===== config.mk =====
export PLATFORM = ihp-sg13g2
export DESIGN_NAME = calc_core
export DESIGN_NICKNAME = d
export VERILOG_FILES = /design/src/rtl/calc_pkg.sv /design/src/rtl/calc_operand_reg.sv /design/src/rtl/calc_core.sv
export SDC_FILE = /design/constraint.sdc
export NUM_CORES = 1
export LEC_CHECK = 0
export CAP_MARGIN = 20
export CORE_MARGIN = 20
export CORE_UTILIZATION = 65
export CTS_CLUSTER_SIZE = 6
export DETAILED_ROUTE_END_ITERATION = 16
export DONT_BUFFER_PORTS = 1
export PLACE_DENSITY = 0.85
export SYNTH_ARGS = -nofsm -noshare
export SYNTH_HDL_FRONTEND = slang
export SYNTH_SLANG_ARGS = --single-unit

===== constraint.sdc =====
create_clock -name clk -period 3 [get_ports clk]
set_clock_uncertainty 0.2 [all_clocks]
set_input_delay 0.6 -clock clk [delete_from_list [all_inputs] [get_ports clk]]
set_output_delay 0.6 -clock clk [all_outputs]
set_load 0.005 [all_outputs]

===== src/rtl/calc_pkg.sv =====
// Shared definitions for the calculator core: key codes, ALU op encoding,
// FSM state encoding and small key-classification helpers.
package calc_pkg;

  localparam logic [4:0] KEY_AC  = 5'h10;
  localparam logic [4:0] KEY_ADD = 5'h11;
  localparam logic [4:0] KEY_SUB = 5'h12;
  localparam logic [4:0] KEY_MUL = 5'h13;
  localparam logic [4:0] KEY_DIV = 5'h14;
  localparam logic [4:0] KEY_EQ  = 5'h15;

  typedef enum logic [1:0] {
    OP_ADD = 2'd0,
    OP_SUB = 2'd1,
    OP_MUL = 2'd2,
    OP_DIV = 2'd3
  } alu_op_e;

  typedef enum logic [2:0] {
    ST_ENTER_A = 3'd0,
    ST_OP_WAIT = 3'd1,
    ST_ENTER_B = 3'd2,
    ST_EXEC    = 3'd3,
    ST_RESULT  = 3'd4,
    ST_ERROR   = 3'd5
  } state_e;

  // Codes 0x00-0x0F are hex digits.
  function automatic logic is_digit(input logic [4:0] key);
    return (key[4] == 1'b0);
  endfunction

  // ADD, SUB, MUL and DIV occupy a contiguous block of codes.
  function automatic logic is_operator(input logic [4:0] key);
    return (key >= KEY_ADD) && (key <= KEY_DIV);
  endfunction

  function automatic alu_op_e key_to_op(input logic [4:0] key);
    alu_op_e op;
    case (key)
      KEY_ADD: op = OP_ADD;
      KEY_SUB: op = OP_SUB;
      KEY_MUL: op = OP_MUL;
      KEY_DIV: op = OP_DIV;
      default: op = OP_ADD;
    endcase
    return op;
  endfunction

endpackage


===== src/rtl/calc_operand_reg.sv =====
// Hex operand register: shifts digits in from the right and tracks how many
// digits have been entered. Clear beats load, load beats shift; a shift while
// full is dropped so the caller can treat that digit as ignored.
module calc_operand_reg #(
  parameter int WIDTH = 16
) (
  input  logic             clk,
  input  logic             rst_n,
  input  logic             i_clear,
  input  logic             i_load,
  input  logic [WIDTH-1:0] i_load_val,
  input  logic             i_load_full,
  input  logic             i_shift,
  input  logic [3:0]       i_digit,
  output logic [WIDTH-1:0] o_value,
  output logic [WIDTH-1:0] o_shifted,
  output logic             o_full
);

  localparam int DIGITS = WIDTH / 4;
  localparam int CW     = $clog2(DIGITS + 1);
  localparam logic [CW-1:0] CNT_MAX = CW'(DIGITS);
  localparam logic [CW-1:0] CNT_ONE = CW'(1);

  logic [WIDTH-1:0] r_value;
  logic [CW-1:0]    r_count;

  assign o_value   = r_value;
  assign o_shifted = (r_value << 4) | WIDTH'(i_digit);
  assign o_full    = (r_count == CNT_MAX);

  // Operand value and digit count update.
  always_ff @(posedge clk or negedge rst_n) begin
    if (!rst_n) begin
      r_value <= '0;
      r_count <= '0;
    end else if (i_clear) begin
      r_value <= '0;
      r_count <= '0;
    end else if (i_load) begin
      r_value <= i_load_val;
      r_count <= i_load_full ? CNT_MAX : CNT_ONE;
    end else if (i_shift && !o_full) begin
      r_value <= o_shifted;
      r_count <= r_count + CNT_ONE;
    end
  end

endmodule


===== src/rtl/calc_core.sv =====
// Calculator control FSM: accepts key codes, builds operands A and B,
// sequences ALU operations and pushes every display update to the driver.
module calc_core
  import calc_pkg::*;
#(
  parameter int WIDTH = 16
) (
  input  logic             clk,
  input  logic             rst_n,
  input  logic [4:0]       i_data,
  input  logic             i_valid,
  output logic             o_ready,
  output logic             o_alu_start,
  output logic [1:0]       o_alu_op,
  output logic [WIDTH-1:0] o_alu_a,
  output logic [WIDTH-1:0] o_alu_b,
  input  logic             i_alu_done,
  input  logic [WIDTH-1:0] i_alu_result,
  input  logic             i_alu_error,
  output logic [WIDTH-1:0] o_disp_data,
  output logic             o_disp_error,
  output logic             o_disp_valid,
  input  logic             i_disp_ready
);

  state_e           r_state, w_state_nxt;
  alu_op_e          r_op, w_op_nxt;
  alu_op_e          r_pend_op, w_pend_op_nxt;
  logic             r_pend, w_pend_nxt;
  logic             r_alu_start, w_alu_start_nxt;
  logic [WIDTH-1:0] r_disp_data, w_disp_data_nxt;
  logic             r_disp_err, w_disp_err_nxt;
  logic             r_disp_valid, w_disp_valid_nxt;

  logic             w_push;
  logic [WIDTH-1:0] w_push_data;
  logic             w_push_err;

  logic             w_a_clear, w_a_load, w_a_load_full, w_a_shift, w_a_full;
  logic [WIDTH-1:0] w_a_load_val, w_a_value, w_a_shifted;
  logic             w_b_clear, w_b_load, w_b_shift, w_b_full;
  logic [WIDTH-1:0] w_b_value, w_b_shifted;

  logic             w_key_acc;
  logic             w_alu_done;
  logic [WIDTH-1:0] w_digit_val;

  assign o_ready     = (r_state != ST_EXEC) && !r_disp_valid;
  assign w_key_acc   = i_valid && o_ready;
  // The cycle carrying the start pulse is not a valid completion slot.
  assign w_alu_done  = i_alu_done && (r_state == ST_EXEC) && !r_alu_start;
  assign w_digit_val = WIDTH'(i_data[3:0]);

  assign o_alu_start  = r_alu_start;
  assign o_alu_op     = r_op;
  assign o_alu_a      = w_a_value;
  assign o_alu_b      = w_b_value;
  assign o_disp_data  = r_disp_data;
  assign o_disp_error = r_disp_err;
  assign o_disp_valid = r_disp_valid;

  calc_operand_reg #(.WIDTH(WIDTH)) u_opnd_a (
    .clk         (clk),
    .rst_n       (rst_n),
    .i_clear     (w_a_clear),
    .i_load      (w_a_load),
    .i_load_val  (w_a_load_val),
    .i_load_full (w_a_load_full),
    .i_shift     (w_a_shift),
    .i_digit     (i_data[3:0]),
    .o_value     (w_a_value),
    .o_shifted   (w_a_shifted),
    .o_full      (w_a_full)
  );

  calc_operand_reg #(.WIDTH(WIDTH)) u_opnd_b (
    .clk         (clk),
    .rst_n       (rst_n),
    .i_clear     (w_b_clear),
    .i_load      (w_b_load),
    .i_load_val  (w_digit_val),
    .i_load_full (1'b0),
    .i_shift     (w_b_shift),
    .i_digit     (i_data[3:0]),
    .o_value     (w_b_value),
    .o_shifted   (w_b_shifted),
    .o_full      (w_b_full)
  );

  // State and control registers.
  always_ff @(posedge clk or negedge rst_n) begin
    if (!rst_n) begin
      r_state      <= ST_ENTER_A;
      r_op         <= OP_ADD;
      r_pend_op    <= OP_ADD;
      r_pend       <= 1'b0;
      r_alu_start  <= 1'b0;
      r_disp_data  <= '0;
      r_disp_err   <= 1'b0;
      r_disp_valid <= 1'b0;
    end else begin
      r_state      <= w_state_nxt;
      r_op         <= w_op_nxt;
      r_pend_op    <= w_pend_op_nxt;
      r_pend       <= w_pend_nxt;
      r_alu_start  <= w_alu_start_nxt;
      r_disp_data  <= w_disp_data_nxt;
      r_disp_err   <= w_disp_err_nxt;
      r_disp_valid <= w_disp_valid_nxt;
    end
  end

  // Next-state, operand controls and display/ALU handshake decisions.
  always_comb begin
    w_state_nxt      = r_state;
    w_op_nxt         = r_op;
    w_pend_op_nxt    = r_pend_op;
    w_pend_nxt       = r_pend;
    w_alu_start_nxt  = 1'b0;
    w_disp_valid_nxt = r_disp_valid && !i_disp_ready;
    w_disp_data_nxt  = r_disp_data;
    w_disp_err_nxt   = r_disp_err;
    w_push           = 1'b0;
    w_push_data      = '0;
    w_push_err       = 1'b0;
    w_a_clear        = 1'b0;
    w_a_load         = 1'b0;
    w_a_load_val     = i_alu_result;
    w_a_load_full    = 1'b0;
    w_a_shift        = 1'b0;
    w_b_clear        = 1'b0;
    w_b_load         = 1'b0;
    w_b_shift        = 1'b0;

    if (w_key_acc) begin
      if (i_data == KEY_AC) begin
        w_a_clear   = 1'b1;
        w_b_clear   = 1'b1;
        w_op_nxt    = OP_ADD;
        w_pend_nxt  = 1'b0;
        w_state_nxt = ST_ENTER_A;
        w_push      = 1'b1;
      end else if (is_digit(i_data)) begin
        case (r_state)
          ST_ENTER_A: begin
            if (!w_a_full) begin
              w_a_shift   = 1'b1;
              w_push      = 1'b1;
              w_push_data = w_a_shifted;
            end else begin
              w_push = 1'b0;
            end
          end
          ST_OP_WAIT: begin
            w_b_load    = 1'b1;
            w_state_nxt = ST_ENTER_B;
            w_push      = 1'b1;
            w_push_data = w_digit_val;
          end
          ST_ENTER_B: begin
            if (!w_b_full) begin
              w_b_shift   = 1'b1;
              w_push      = 1'b1;
              w_push_data = w_b_shifted;
            end else begin
              w_push = 1'b0;
            end
          end
          ST_RESULT: begin
            w_a_load     = 1'b1;
            w_a_load_val = w_digit_val;
            w_state_nxt  = ST_ENTER_A;
            w_push       = 1'b1;
            w_push_data  = w_digit_val;
          end
          default: begin
            w_push = 1'b0;
          end
        endcase
      end else if (is_operator(i_data)) begin
        case (r_state)
          ST_ENTER_A, ST_OP_WAIT, ST_RESULT: begin
            w_op_nxt    = key_to_op(i_data);
            w_state_nxt = ST_OP_WAIT;
            w_push      = 1'b1;
            w_push_data = w_a_value;
          end
          ST_ENTER_B: begin
            // Chained operator: run the latched op now, apply this one after.
            w_pend_nxt      = 1'b1;
            w_pend_op_nxt   = key_to_op(i_data);
            w_state_nxt     = ST_EXEC;
            w_alu_start_nxt = 1'b1;
          end
          default: begin
            w_push = 1'b0;
          end
        endcase
      end else if ((i_data == KEY_EQ) && (r_state == ST_ENTER_B)) begin
        w_pend_nxt      = 1'b0;
        w_state_nxt     = ST_EXEC;
        w_alu_start_nxt = 1'b1;
      end else begin
        w_push = 1'b0;
      end
    end else if (w_alu_done) begin
      w_push = 1'b1;
      if (i_alu_error) begin
        w_push_err  = 1'b1;
        w_state_nxt = ST_ERROR;
      end else begin
        w_a_load      = 1'b1;
        w_a_load_full = 1'b1;
        w_push_data   = i_alu_result;
        if (r_pend) begin
          w_op_nxt    = r_pend_op;
          w_pend_nxt  = 1'b0;
          w_state_nxt = ST_OP_WAIT;
        end else begin
          w_state_nxt = ST_RESULT;
        end
      end
    end else begin
      w_push = 1'b0;
    end

    if (w_push) begin
      w_disp_valid_nxt = 1'b1;
      w_disp_data_nxt  = w_push_data;
      w_disp_err_nxt   = w_push_err;
    end else begin
      w_disp_err_nxt = r_disp_err;
    end
  end

endmodule


# Yosys cells after proc, flatten, opt, wreduce, memory -nomap -nowiden

Cells that the tools add are included.

Order comparisons: 2
Reduce and logical (&&, ||, !) cells: 25
Eq/ne operators: 21
Add/subtract/negate cells: 2
Bitwise logic cells: 3
Multiplexer cells: 94

Operators by type and width:

| cell                                                                   | number |
|---|---|
| 16-bit two-way mux                                                     | 19 |
| 16-bit case mux with 3 select lines                                    | 1 |
| 1-bit two-way mux                                                      | 47 |
| 3-bit two-way mux                                                      | 15 |
| 16-bit by 4-bit OR with 16-bit output                                  | 2 |
| 5-bit equality test (second input constant)                            | 5 |
| 2-bit two-way mux                                                      | 8 |
| 3-bit case mux with 2 select lines                                     | 2 |
| 5-bit by 2-bit != test with 1-bit output (second input constant)       | 2 |
| 5-bit AND reduction                                                    | 2 |
| 3-bit equality test (second input constant)                            | 3 |
| 1-bit logical AND                                                      | 9 |
| 3-bit by 1-bit adder with 3-bit output (second input constant)         | 2 |
| 3-bit by 2-bit equality test with 1-bit output (second input constant) | 2 |
| 3-bit by 1-bit != test with 1-bit output (second input constant)       | 2 |
| 3-bit by 2-bit != test with 1-bit output (second input constant)       | 2 |
| 6-bit by 4-bit != test with 1-bit output (second input constant)       | 1 |
| 2-bit case mux with 3 select lines                                     | 1 |
| 6-bit AND reduction                                                    | 1 |
| 3-bit nonzero test                                                     | 2 |
| 5-bit greater-or-equal comparator (second input constant)              | 1 |
| 5-bit <= comparator (second input constant)                            | 1 |
| 1-bit logical NOT                                                      | 5 |
| 4-bit by 1-bit != test with 1-bit output (second input constant)       | 1 |
| other kinds (10)                                                       | 11 |

Register bits after elaboration: 65

# Depth between registers and ports, before layout

Gate-level depths: netlist (run 1).

Depth in word-level cells: 10
Gate-level depth with buffers: 10
Depth with buffers taken out: 6

# Modules after synthesis

From an unflattened synthesis (run 1), not the netlist that was laid out.

Cells, all modules: 493
Area, all modules: 7541.7 sq um

Modules (own cells, without submodules):

| module           | times used | sequential area each (sq um) | area an instance (sq um) | cells each |
|---|---|---|---|---|
| calc_operand_reg | 2          | 930.8                        | 1957.7                   | 124 |
| calc_core        | 1          | 1322.7                       | 3626.2                   | 245 |

# Worst setup path after synthesis (run 1)

OpenSTA, ideal clock, no wires.

Kind: input to register
From: input port i_data[1]
To: register u_opnd_a.r_value[0] (netlist: u_opnd_a.o_value[0])
Cell stages on the path: 9
Data required time: 2.678 ns
Setup time: 0.122 ns
Path buffers: 3
Arrival time: 1.576 ns
Setup slack: 1.102 ns
Cell sequence: buf_8 nor4_2 nand2_2 or2_1 buf_4 o21ai_1 buf_4 mux2_1 mux2_1

Word-level cells in the longest chain between the ends: 5

RTL lines:

| element                                                         | line                                           | RTL |
|---|---|---|
| start, declared                                                 | calc_core.sv:10                                | `input logic [4:0] i_data,` |
| 5-bit equality test *                                           | calc_core.sv:136                               | `if (i_data == KEY_AC) begin` |
| 16-bit two-way mux / 1-bit two-way mux (equally long branches)  | calc_core.sv:136                               |  |
| 16-bit two-way mux / 1-bit two-way mux (equally long branches)  | calc_core.sv:135                               | `if (w_key_acc) begin` |
| 16-bit two-way mux / 1-bit logical AND (equally long branches)  | calc_operand_reg.sv:40, calc_operand_reg.sv:43 |  |
| 16-bit two-way mux / 3-bit nonzero test (equally long branches) | -                                              |  |
| end signal, assigned                                            | calc_operand_reg.sv:41                         | `r_value <= i_load_val;` |
| end signal, assigned                                            | calc_operand_reg.sv:44                         | `r_value <= o_shifted;` |
| end, declared                                                   | calc_operand_reg.sv:25                         | `logic [WIDTH-1:0] r_value;` |

Mark *: on every way between the ends. The rest lies on a longest branch, timed or not.
A chain may end at the register's enable or synchronous reset.

# Worst setup path in the final report (run 1)

From: register r_state[1]
To: register r_disp_data[8] (netlist: o_disp_data[8])

Word-level cells in the longest chain between the ends: 7

RTL lines:

| element                                                                | line                               | RTL |
|---|---|---|
| start, declared                                                        | calc_core.sv:26                    | `state_e r_state, w_state_nxt;` |
| start signal, assigned                                                 | calc_core.sv:102                   | `r_state <= w_state_nxt;` |
| 3-bit by 1-bit equality test with 1-bit output (tied with other cells) | calc_core.sv:144, calc_core.sv:181 |  |
| 3-bit OR reduction                                                     | calc_core.sv:181                   | `case (r_state)` |
| 16-bit two-way mux / 1-bit two-way mux (equally long branches)         | calc_core.sv:181                   |  |
| 16-bit two-way mux / 1-bit two-way mux (equally long branches)         | calc_core.sv:180                   | `end else if (is_operator(i_data)) begin` |
| 16-bit two-way mux / 1-bit two-way mux (equally long branches)         | calc_core.sv:143                   | `end else if (is_digit(i_data)) begin` |
| 16-bit two-way mux / 1-bit two-way mux (equally long branches)         | calc_core.sv:136                   |  |
| 16-bit two-way mux / 1-bit two-way mux (equally long branches)         | calc_core.sv:135                   |  |
| end signal, assigned                                                   | calc_core.sv:107                   | `r_disp_data <= w_disp_data_nxt;` |
| end, declared                                                          | calc_core.sv:31                    | `logic [WIDTH-1:0] r_disp_data, w_disp_data_nxt;` |

Several ways; a longest one is shown, not always the timed one.

==> results of run 1 <==
worst paths after layout:
check | start | slack [ns] | to
max | r_state[1] | 0.89 | o_disp_data[8]
min | u_opnd_b.o_value[12] | 0.11 | u_opnd_b.o_value[12]
max reg2reg | r_state[1] | 0.89 | o_disp_data[8]
min reg2reg | u_opnd_b.o_value[12] | 0.11 | u_opnd_b.o_value[12]
max in group asynchronous | rst_n | 2.38 | r_state[1]
min in group asynchronous | rst_n | 0.17 | u_opnd_a.o_value[15]
kinds of logic after synthesis:
kind of cell,share of synthesized area (%)
compound gates,13.6
buf+inv,5.78
flops,51.2
simple gates,19.5
xor+xnor,1.40
mux,8.47
power by group through the flow:
| stage | registers, mW | clock network, mW | logic [mW] |
|---|---|---|---|
| global route | 1.92 | 0.716 | 0.679 |
| detailed placement | 1.90 | 0 | 0.606 |
| floorplan | 1.78 | 0 | 0.538 |
| CTS | 1.89 | 0.684 | 0.612 |
| global placement | 1.89 | 0 | 0.583 |
| finish | 1.88 | 0.674 | 0.617 |
metal layers:
| metal | share of wire [%] | GRT usage (%) | up-vias |
|---|---|---|---|
| Metal1 | - | - | 1370 |
| Metal3 | 47 | 14.8 | 127 |
| Metal4 | 4.9 | 0 | 0 |
| Metal2 | 48 | 23.9 | 1322 |
| Metal5 | 0 | 0 | - |
metrics by stage:
stage,setup WS (ns),power (mW)
6_report,0.886,3.17
5_1_grt,0.717,3.31
4_1_cts,0.878,3.18
3_5_place_dp,0.653,2.50
3_3_place_gp,0.819,2.47
2_1_floorplan,1.10,2.32
flip-flops by register name, summed over array words and instances, names as in the netlist:
register	cells
o_alu_start	1
r_pend_op	2
o_disp_error	1
o_alu_op	2
r_pend	1
r_state	3
u_opnd_a.r_count	3
u_opnd_b.o_value	16
o_disp_valid	1
o_disp_data	16
u_opnd_a.o_value	16
u_opnd_b.r_count	3
area by class of cell:
cell class / instances / area share, %
clock inverters: 15 / 1.25
multi-input cells: 264 / 41.0
repair buffers: 15 / 1.67
inverters: 16 / 1.33
clock buffers: 17 / 6.00
flip-flops and latches: 65 / 48.8
worst max-delay path, delay by kind of cell (launching register included):
kind | cells | cell delay (ns)
compound gates | 3 | 0.59
flops | 1 | 0.25
mux | 1 | 0.19
simple gates | 1 | 0.15
buf+inv | 3 | 0.61
placed cells by master, fill, tap and decap left out, types with 2 or more instances in the layout:
master	netlist	routed
o21ai_1	39	39
nand3b_1	3	3
inv_1	16	31
nand3_1	20	20
xor2_1	3	3
nor3_2	2	2
nand2_1	58	58
a21oi_1	20	20
nor3_1	8	8
buf_1	5	15
nor2b_1	7	7
a21o_1	2	2
and3_1	3	3
nor2_1	22	22
nand2_2	2	2
a22oi_1	25	25
xnor2_1	3	3
mux2_1	29	29
buf_8	4	16
dfrbpq_1	65	65
nand2b_1	3	3
or2_1	5	5
and2_1	2	2
or3_1	2	2
==> qor.yml, run 1 <==
chipHeight_um: 138
cts_tree: "done"
layoutNonFillerInstCount: 392
power.static_leakage_nw: 208
gpl.final_weighted_congestion: 0.562
drive_above_1_share_pct: 6.12
finalCoreUtilization_pct: 70.9
p_switching_mw: 0.823
avgViaCountPerCell: 7.19
worst_ir_drop_vdd_v: 0.00419
routed-via-count: 2819
clkSinkCount: 65
dpl-instance-area_mm2: 0.00605
finalCritPeriodShare_pct: 70.5
synth_sequential_area_ratio_pct: 51.2
tritoncts_buffers: 17
clkTransAtPathRegs_ns: 0.03
grt_first_pass_wirelength_mm: 19.6
rows: 25
dp.final_hpwl_mm: 9.65
maximum_number_of_pins_on_one_net_before_global_route_repair: 66
min_delay_path_depth: 2
clock_tree.htree_level_count: 4
fin_crit_ns: 2.11
syn_nets: 393
tapCellCount: 0
dieArea_mm2: 0.0190
measured_slew_at_the_worst_slew_check_pin_ns: 0.474
metal4WireLength_um: 627
critical_path.endpoint_type: "flop"
critPathMaxStageDelay_ns: 0.33
routedWlPerCell_um: 32.8
cts-root-buf: "buf_4"
clkLatencyLatePin_ns: 0.33
synth.lib_cells_used.distinct: 32
cp_max_fo: 8
post_cts_resized: 0
drt_iter0_drc: 269
total_gr_overflow: 0
rsz0062_at_grt: "no"
multi_input_area_mm2: 0.00267
synthFlopType: "dfrbpq_1"
grt_util_all_layers_pct: 9.41
leading_cell_type_by_number_of_instances_after_synthesis: "dfrbpq_1"
violations_in_the_final_reports: "fanout limit"
max_fanout_violation_count: 1
final.hold.worst_slack_ns: 0.113
setup_repair_bufs_after_cts: 0
path_common_cell: "buf_1"
die_width_um: 138
firstDrtPassIters: 4
port-buffer-count: 0
finalSetupViolCount: 0
timing.setup.critical_path_class: "flop to flop"
synthesis.area_per_instance_um2: 17.0
synthesis.yosys.warnings: 1
internal_portion_of_total_power_mw: 2.35
number_of_global_route_vias_before_repair: 2788
drc_errors: 0
hold_viol_final: 0
filler_cell_count: 417
power.share.switching_pct: 26.0
timing.max_slew.rel_slack_pct: 81.1
critical_path_required_ns: 3.01
hold_buffers: 0
setup_total_negative_slack_ns: 0
initial_utilization_pct: 67.5
synth_top_area_share_pct: 51.2
max_cap_viol_count: 0
finalInstanceArea_mm2: 0.00653
cts_max_path_buffers: 2
nNetsFinal: 406
n_antenna_cell: 0
seq_area_mm2: 0.00318
ys_top_cells_by_area: "dfrbpq_1, mux2_1, nand2_1"
highest_attainable_clock_frequency_mhz: 473
slowest_stage: "a221oi_1"
postRouteWirelength_mm: 12.9
sequentialPowerShare_pct: 59.3
placedCellCount: 360
cp_cell_instances: "buf_1, nor2_1, a22oi_1, o21ai_1, a221oi_1, buf_1, buf_1, mux2_1"
final_antenna_net_count: 0
metal3RoutedLength_mm: 6.01
synth_top_area_cell: "dfrbpq_1"
p_clk_share_pct: 21.3
finalMaxSlewViolations: 0
synth_seq_cells: 65
post_synth_inst_count: 366
worst_hold_path_type: "flop to flop"
combinationalPowerShare_pct: 19.5
core-area_mm2: 0.00921
ios: 81
route.layer.metal2.wl_mm: 6.22
synthesis.area_mm2: 0.00622
p_per_area_mw_per_mm2: 486
start_kind: "flop"
crit_arrival_ns: 2.13
number_of_antenna_violations_at_the_first_check_in_global_routing: 0
outcome: "complete, but fails checks"
syn2layout_area_growth_pct: 4.99
synthTopCellsByCount: "dfrbpq_1, nand2_1, o21ai_1, mux2_1, a22oi_1"
cell_depth_of_the_worst_flop_to_flop_path: 8
No activity file was read; power rests on OpenSTA's default activity.
==> run 2, diff against run 1 <==
--- a/config.mk
+++ b/config.mk
@@ -7,11 +7,11 @@
 export LEC_CHECK = 0
 export CAP_MARGIN = 20
 export CORE_MARGIN = 20
-export CORE_UTILIZATION = 65
+export CORE_UTILIZATION = 62
 export CTS_CLUSTER_SIZE = 6
 export DETAILED_ROUTE_END_ITERATION = 16
 export DONT_BUFFER_PORTS = 1
-export PLACE_DENSITY = 0.85
+export PLACE_DENSITY = 0.81
 export SYNTH_ARGS = -nofsm -noshare
 export SYNTH_HDL_FRONTEND = slang
 export SYNTH_SLANG_ARGS = --single-unit
==> constraint.sdc (replaced) <==
create_clock -name clk -period 2.2 [get_ports clk]
set_clock_uncertainty 0.2 [all_clocks]
set_input_delay 0.44 -clock clk [delete_from_list [all_inputs] [get_ports clk]]
set_output_delay 0.44 -clock clk [all_outputs]
set_load 0.005 [all_outputs]
==> run 2 against run 1 <==
The flow still finishes with violations (fanout limit); final area grew 2.3%; power grew 37%; wire length shrank 1.8%; die area grew 3.4%; via count shrank 0.99%; flip-flop and latch count is the same; worst setup slack lost 0.65 ns; register-to-register slack lost 0.65 ns; combinational power grew 41%; clock-buffer cell count is the same; largest power group unchanged.
==> qor.yml, run 2 (synthesized netlist as in run 1, its figures left out) <==
worst_ir_drop_vdd_v: 0.00454
sequentialPowerShare_pct: 58.7
ios: 81
measured_slew_at_the_worst_slew_check_pin_ns: 0.457
dp.final_hpwl_mm: 9.66
grt_util_all_layers_pct: 9.01
grt_first_pass_wirelength_mm: 19.4
routed-via-count: 2791
clkSinkCount: 65
total_gr_overflow: 0
number_of_antenna_violations_at_the_first_check_in_global_routing: 0
finalInstanceArea_mm2: 0.00668
layoutNonFillerInstCount: 400
initial_utilization_pct: 65.9
postRouteWirelength_mm: 12.6
cts_tree: "done"
cp_max_fo: 8
critical_path_required_ns: 2.19
syn2layout_area_growth_pct: 7.44
path_common_cell: "o21ai_1"
nNetsFinal: 414
rsz0062_at_grt: "no"
post_cts_resized: 0
tritoncts_buffers: 17
finalMaxSlewViolations: 0
firstDrtPassIters: 4
drc_errors: 0
max_cap_viol_count: 0
setup_repair_bufs_after_cts: 0
violations_in_the_final_reports: "fanout limit"
timing.max_slew.rel_slack_pct: 81.8
placedCellCount: 365
setup_total_negative_slack_ns: 0
slowest_stage: "o21ai_1"
clkTransAtPathRegs_ns: 0.03
p_per_area_mw_per_mm2: 649
worst_hold_path_type: "primary input to async pin"
tapCellCount: 0
timing.setup.critical_path_class: "flop to flop"
final_antenna_net_count: 0
crit_arrival_ns: 1.95
p_clk_share_pct: 21.3
core-area_mm2: 0.00943
finalCritPeriodShare_pct: 89.5
combinationalPowerShare_pct: 20.0
max_fanout_violation_count: 1
critPathMaxStageDelay_ns: 0.29
gpl.final_weighted_congestion: 0.578
cp_cell_instances: "nand2_2, o21ai_1, or2_1, o21ai_1, or2_1, o21ai_1"
port-buffer-count: 0
cts_max_path_buffers: 2
avgViaCountPerCell: 6.98
routedWlPerCell_um: 31.6
drt_iter0_drc: 233
critical_path.endpoint_type: "flop"
timing.critical_path.buf_inv: 0
final_cell_mix: "dfrbpq_1, nand2_1, o21ai_1"
hold_buffers: 1
rows: 25
highest_attainable_clock_frequency_mhz: 508
power.share.switching_pct: 25.6
number_of_global_route_vias_before_repair: 2769
n_antenna_cell: 0
cp_top_family: "compound AO/OA/AOI/OAI gates"
cts-root-buf: "buf_4"
outcome: "complete, but fails checks"
chipHeight_um: 140
die_width_um: 140
leading_cell_type_in_the_layout_fill_and_taps_excluded: "dfrbpq_1"
power.static_leakage_nw: 214
internal_portion_of_total_power_mw: 3.23
fin_crit_ns: 1.97
dieArea_mm2: 0.0196
drive_above_1_share_pct: 7.75
clock_tree.htree_level_count: 4
dpl-instance-area_mm2: 0.00616
hold_viol_final: 0
finalSetupViolCount: 0
clkLatencyLatePin_ns: 0.33
start_kind: "flop"
maximum_number_of_pins_on_one_net_before_global_route_repair: 66
p_switching_mw: 1.11
finalPower_mw: 4.34
## run 2: cell types whose count changed in the layout (fill, tap and decap cells not counted)
| cell | previous run | this run |
|---|---|---|
| buf_4 | 1 | 3 |
| buf_8 | 16 | 19 |
| buf_1 | 15 | 13 |
| buf_2 | 0 | 2 |
| dlygate4sd3_1 | 0 | 3 |
## run 2: metrics by stage
step                util (%)  setup WS, ns  hold slack [ns]
floorplan                  -         0.462           0.0701
global placement        65.3         0.231           0.0991
detailed placement      65.3         0.214            0.100
CTS                     70.4         0.254           0.0218
global route            70.8        0.0987          0.00232
finish                  70.8         0.231           0.0159
## run 2: final timing paths
path                                        endpoint             from  slack, ns  depth (start not counted)
min in group clk                 u_opnd_a.o_value[0]  i_alu_result[0]       0.03                          1
worst min register to register           o_alu_op[0]      o_alu_op[0]       0.10                          2
max in group asynchronous        u_opnd_b.o_value[3]            rst_n       1.31                          1
worst min-delay path             u_opnd_b.o_value[7]            rst_n       0.02                          0
worst max register to register  u_opnd_a.o_value[10]       r_state[1]       0.23                          6
worst max-delay path            u_opnd_a.o_value[10]       r_state[1]       0.23                          6
## run 2: cell type report
cell class | count | area, µm²
clock inverters | 15 | 81.6
clock buffers | 17 | 392
flip-flops and latches | 65 | 3180
fillers | 428 | 2760
multi-input cells | 264 | 2670
inverters | 16 | 87.1
repair buffers | 23 | 261
## run 2: power by group through the flow
stage	clock network, mW	logic (mW)	registers, mW
final	0.925	0.867	2.54
after floorplan	0	0.733	2.43
after global placement	0	0.817	2.57
after global routing	0.983	0.953	2.60
after CTS	0.935	0.855	2.56
after detailed placement	0	0.846	2.58
## run 2: metal layers
metal / part of all wire, % / GRT usage (%) / wire length, µm / vias to the layer above
Metal5: 0 / 0 / 0 / -
Metal4: 3.0 / 0.143 / 385 / 0
Metal3: 48 / 14.7 / 6040 / 79
Metal2: 49 / 22.1 / 6210 / 1332
Metal1: - / - / - / 1380
==> run 3, diff against run 2 <==
--- a/config.mk
+++ b/config.mk
@@ -12,6 +12,7 @@
 export DETAILED_ROUTE_END_ITERATION = 16
 export DONT_BUFFER_PORTS = 1
 export PLACE_DENSITY = 0.81
+export RECOVER_POWER = 100
 export SYNTH_ARGS = -nofsm -noshare
 export SYNTH_HDL_FRONTEND = slang
 export SYNTH_SLANG_ARGS = --single-unit
==> run 3 against run 2 <==
The run still ends with fanout limit unresolved; hold slack improved by 0.00053 ns; die area unchanged; register-to-register slack about the same; fmax decreased by 0.61%; largest power group unchanged; clock power about the same; cell count unchanged.
==> qor.yml, run 3 (synthesized netlist as in run 1, its figures left out) <==
outcome: "complete, but fails checks"
violations_in_the_final_reports: "fanout limit"
finalSetupViolCount: 0
hold_buffers: 1
route.layer.metal2.wl_mm: 6.21
dp.final_hpwl_mm: 9.66
highest_attainable_clock_frequency_mhz: 505
max_fanout_violation_count: 1
grt_first_pass_wirelength_mm: 19.4
metal3RoutedLength_mm: 6.04
start_kind: "flop"
slowest_stage: "nor3_1"
fin_crit_ns: 1.98
layoutNonFillerInstCount: 400
drt_iter0_drc: 249
nNetsFinal: 414
critPathMaxStageDelay_ns: 0.42
final_antenna_net_count: 0
maximum_number_of_pins_on_one_net_before_global_route_repair: 66
critical_path.endpoint_type: "flop"
number_of_global_route_vias_before_repair: 2769
timing.max_slew.rel_slack_pct: 81.2
drive_above_1_share_pct: 6.75
rsz0062_at_grt: "no"
die_width_um: 140
finalCritPeriodShare_pct: 90.0
clkSinkCount: 65
measured_slew_at_the_worst_slew_check_pin_ns: 0.472
firstDrtPassIters: 4
cp_cell_instances: "buf_1, nor2_1, nand3_1, nor3_1, buf_1, nand2_1, nand3_1, mux2_1"
number_of_antenna_violations_at_the_first_check_in_global_routing: 0
finalMaxSlewViolations: 0
tapCellCount: 0
clkLatencyLatePin_ns: 0.33
cts_tree: "done"
post_cts_resized: 0
max_cap_viol_count: 0
worst_hold_path_type: "primary input to async pin"
initial_utilization_pct: 65.9
crit_arrival_ns: 1.99
clock_tree.htree_level_count: 4
dpl-instance-area_mm2: 0.00616
tritoncts_buffers: 17
finalPower_mw: 4.33
metal4WireLength_um: 408
finalInstanceArea_mm2: 0.00666
routed-via-count: 2789
core-area_mm2: 0.00943
dieArea_mm2: 0.0196
total_gr_overflow: 0
setup_total_negative_slack_ns: 0
placedCellCount: 365
setup_repair_bufs_after_cts: 0
chipHeight_um: 140
cp_top_family: "simple AND/OR/NAND/NOR gates"
power.static_leakage_nw: 214
gpl.final_weighted_congestion: 0.578
grt_util_all_layers_pct: 9.01
critical_path_required_ns: 2.21
syn2layout_area_growth_pct: 7.12
ios: 81
rows: 25
p_per_area_mw_per_mm2: 650
cts-root-buf: "buf_4"
timing.critical_path.buf_inv: 2
avgViaCountPerCell: 6.97
drc_errors: 0
timing.setup.critical_path_class: "flop to flop"
routedWlPerCell_um: 31.6
final_cell_mix: "dfrbpq_1, nand2_1, o21ai_1"
hold_viol_final: 0
postRouteWirelength_mm: 12.7
worst_ir_drop_vdd_v: 0.00454
cts_max_path_buffers: 2
clkTransAtPathRegs_ns: 0.03
n_antenna_cell: 0
port-buffer-count: 0
leading_cell_type_in_the_layout_fill_and_taps_excluded: "dfrbpq_1"
cp_max_fo: 8
-- run 3: cell types whose count changed in the layout (fill, tap and decap cells not counted) --
cell    delta
nor3_2     -1
buf_1      +2
buf_2      -1
nor2_1     +1
buf_4      -1
nor2_2     -1
nor3_1     +1
-- run 3: routing by layer --
metal,global-route usage (%),part of all wire [%],vias up
Metal5,0,0,-
Metal2,22.1,49,1329
Metal4,0.143,3.2,0
Metal1,-,-,1379
Metal3,14.7,48,81
-- run 3: stage by stage --
stage / util [%] / setup slack (ns) / hold WS, ns
2_1_floorplan: - / 0.462 / 0.0701
3_3_place_gp: 65.3 / 0.231 / 0.0991
3_5_place_dp: 65.3 / 0.214 / 0.100
4_1_cts: 70.4 / 0.254 / 0.0218
5_1_grt: 70.6 / 0.0593 / 0.00232
6_report: 70.6 / 0.219 / 0.0165
-- run 3: power breakdown --
group / internal, mW / total [mW] / switching (mW)
registers: 2.23 / 2.54 / 0.310
clock network: 0.568 / 0.925 / 0.357
logic: 0.417 / 0.859 / 0.442
total: 3.22 / 4.33 / 1.11
-- run 3: worst paths after layout --
| check | from | to | slack [ns] | cells after the start |
|---|---|---|---|---|
| hold reg to reg | o_alu_op[0] | o_alu_op[0] | 0.10 | 2 |
| max in group asynchronous | rst_n | u_opnd_b.o_value[3] | 1.31 | 1 |
| setup reg to reg | r_state[0] | o_disp_data[15] | 0.22 | 8 |
| hold / removal | rst_n | u_opnd_b.o_value[7] | 0.02 | 0 |
| min in group clk | i_alu_result[0] | u_opnd_a.o_value[0] | 0.04 | 1 |
| setup / recovery | r_state[0] | o_disp_data[15] | 0.22 | 8 |
-- run 3: area by class of cell --
type                            instances  area (µm²)
Inverter                               16        87.1
Fill cell                             432        2780
Clock buffer                           17         392
Multi-Input combinational cell        264        2660
Clock inverter                         15        81.6
Sequential cell                        65        3180
Timing Repair Buffer                   23         252
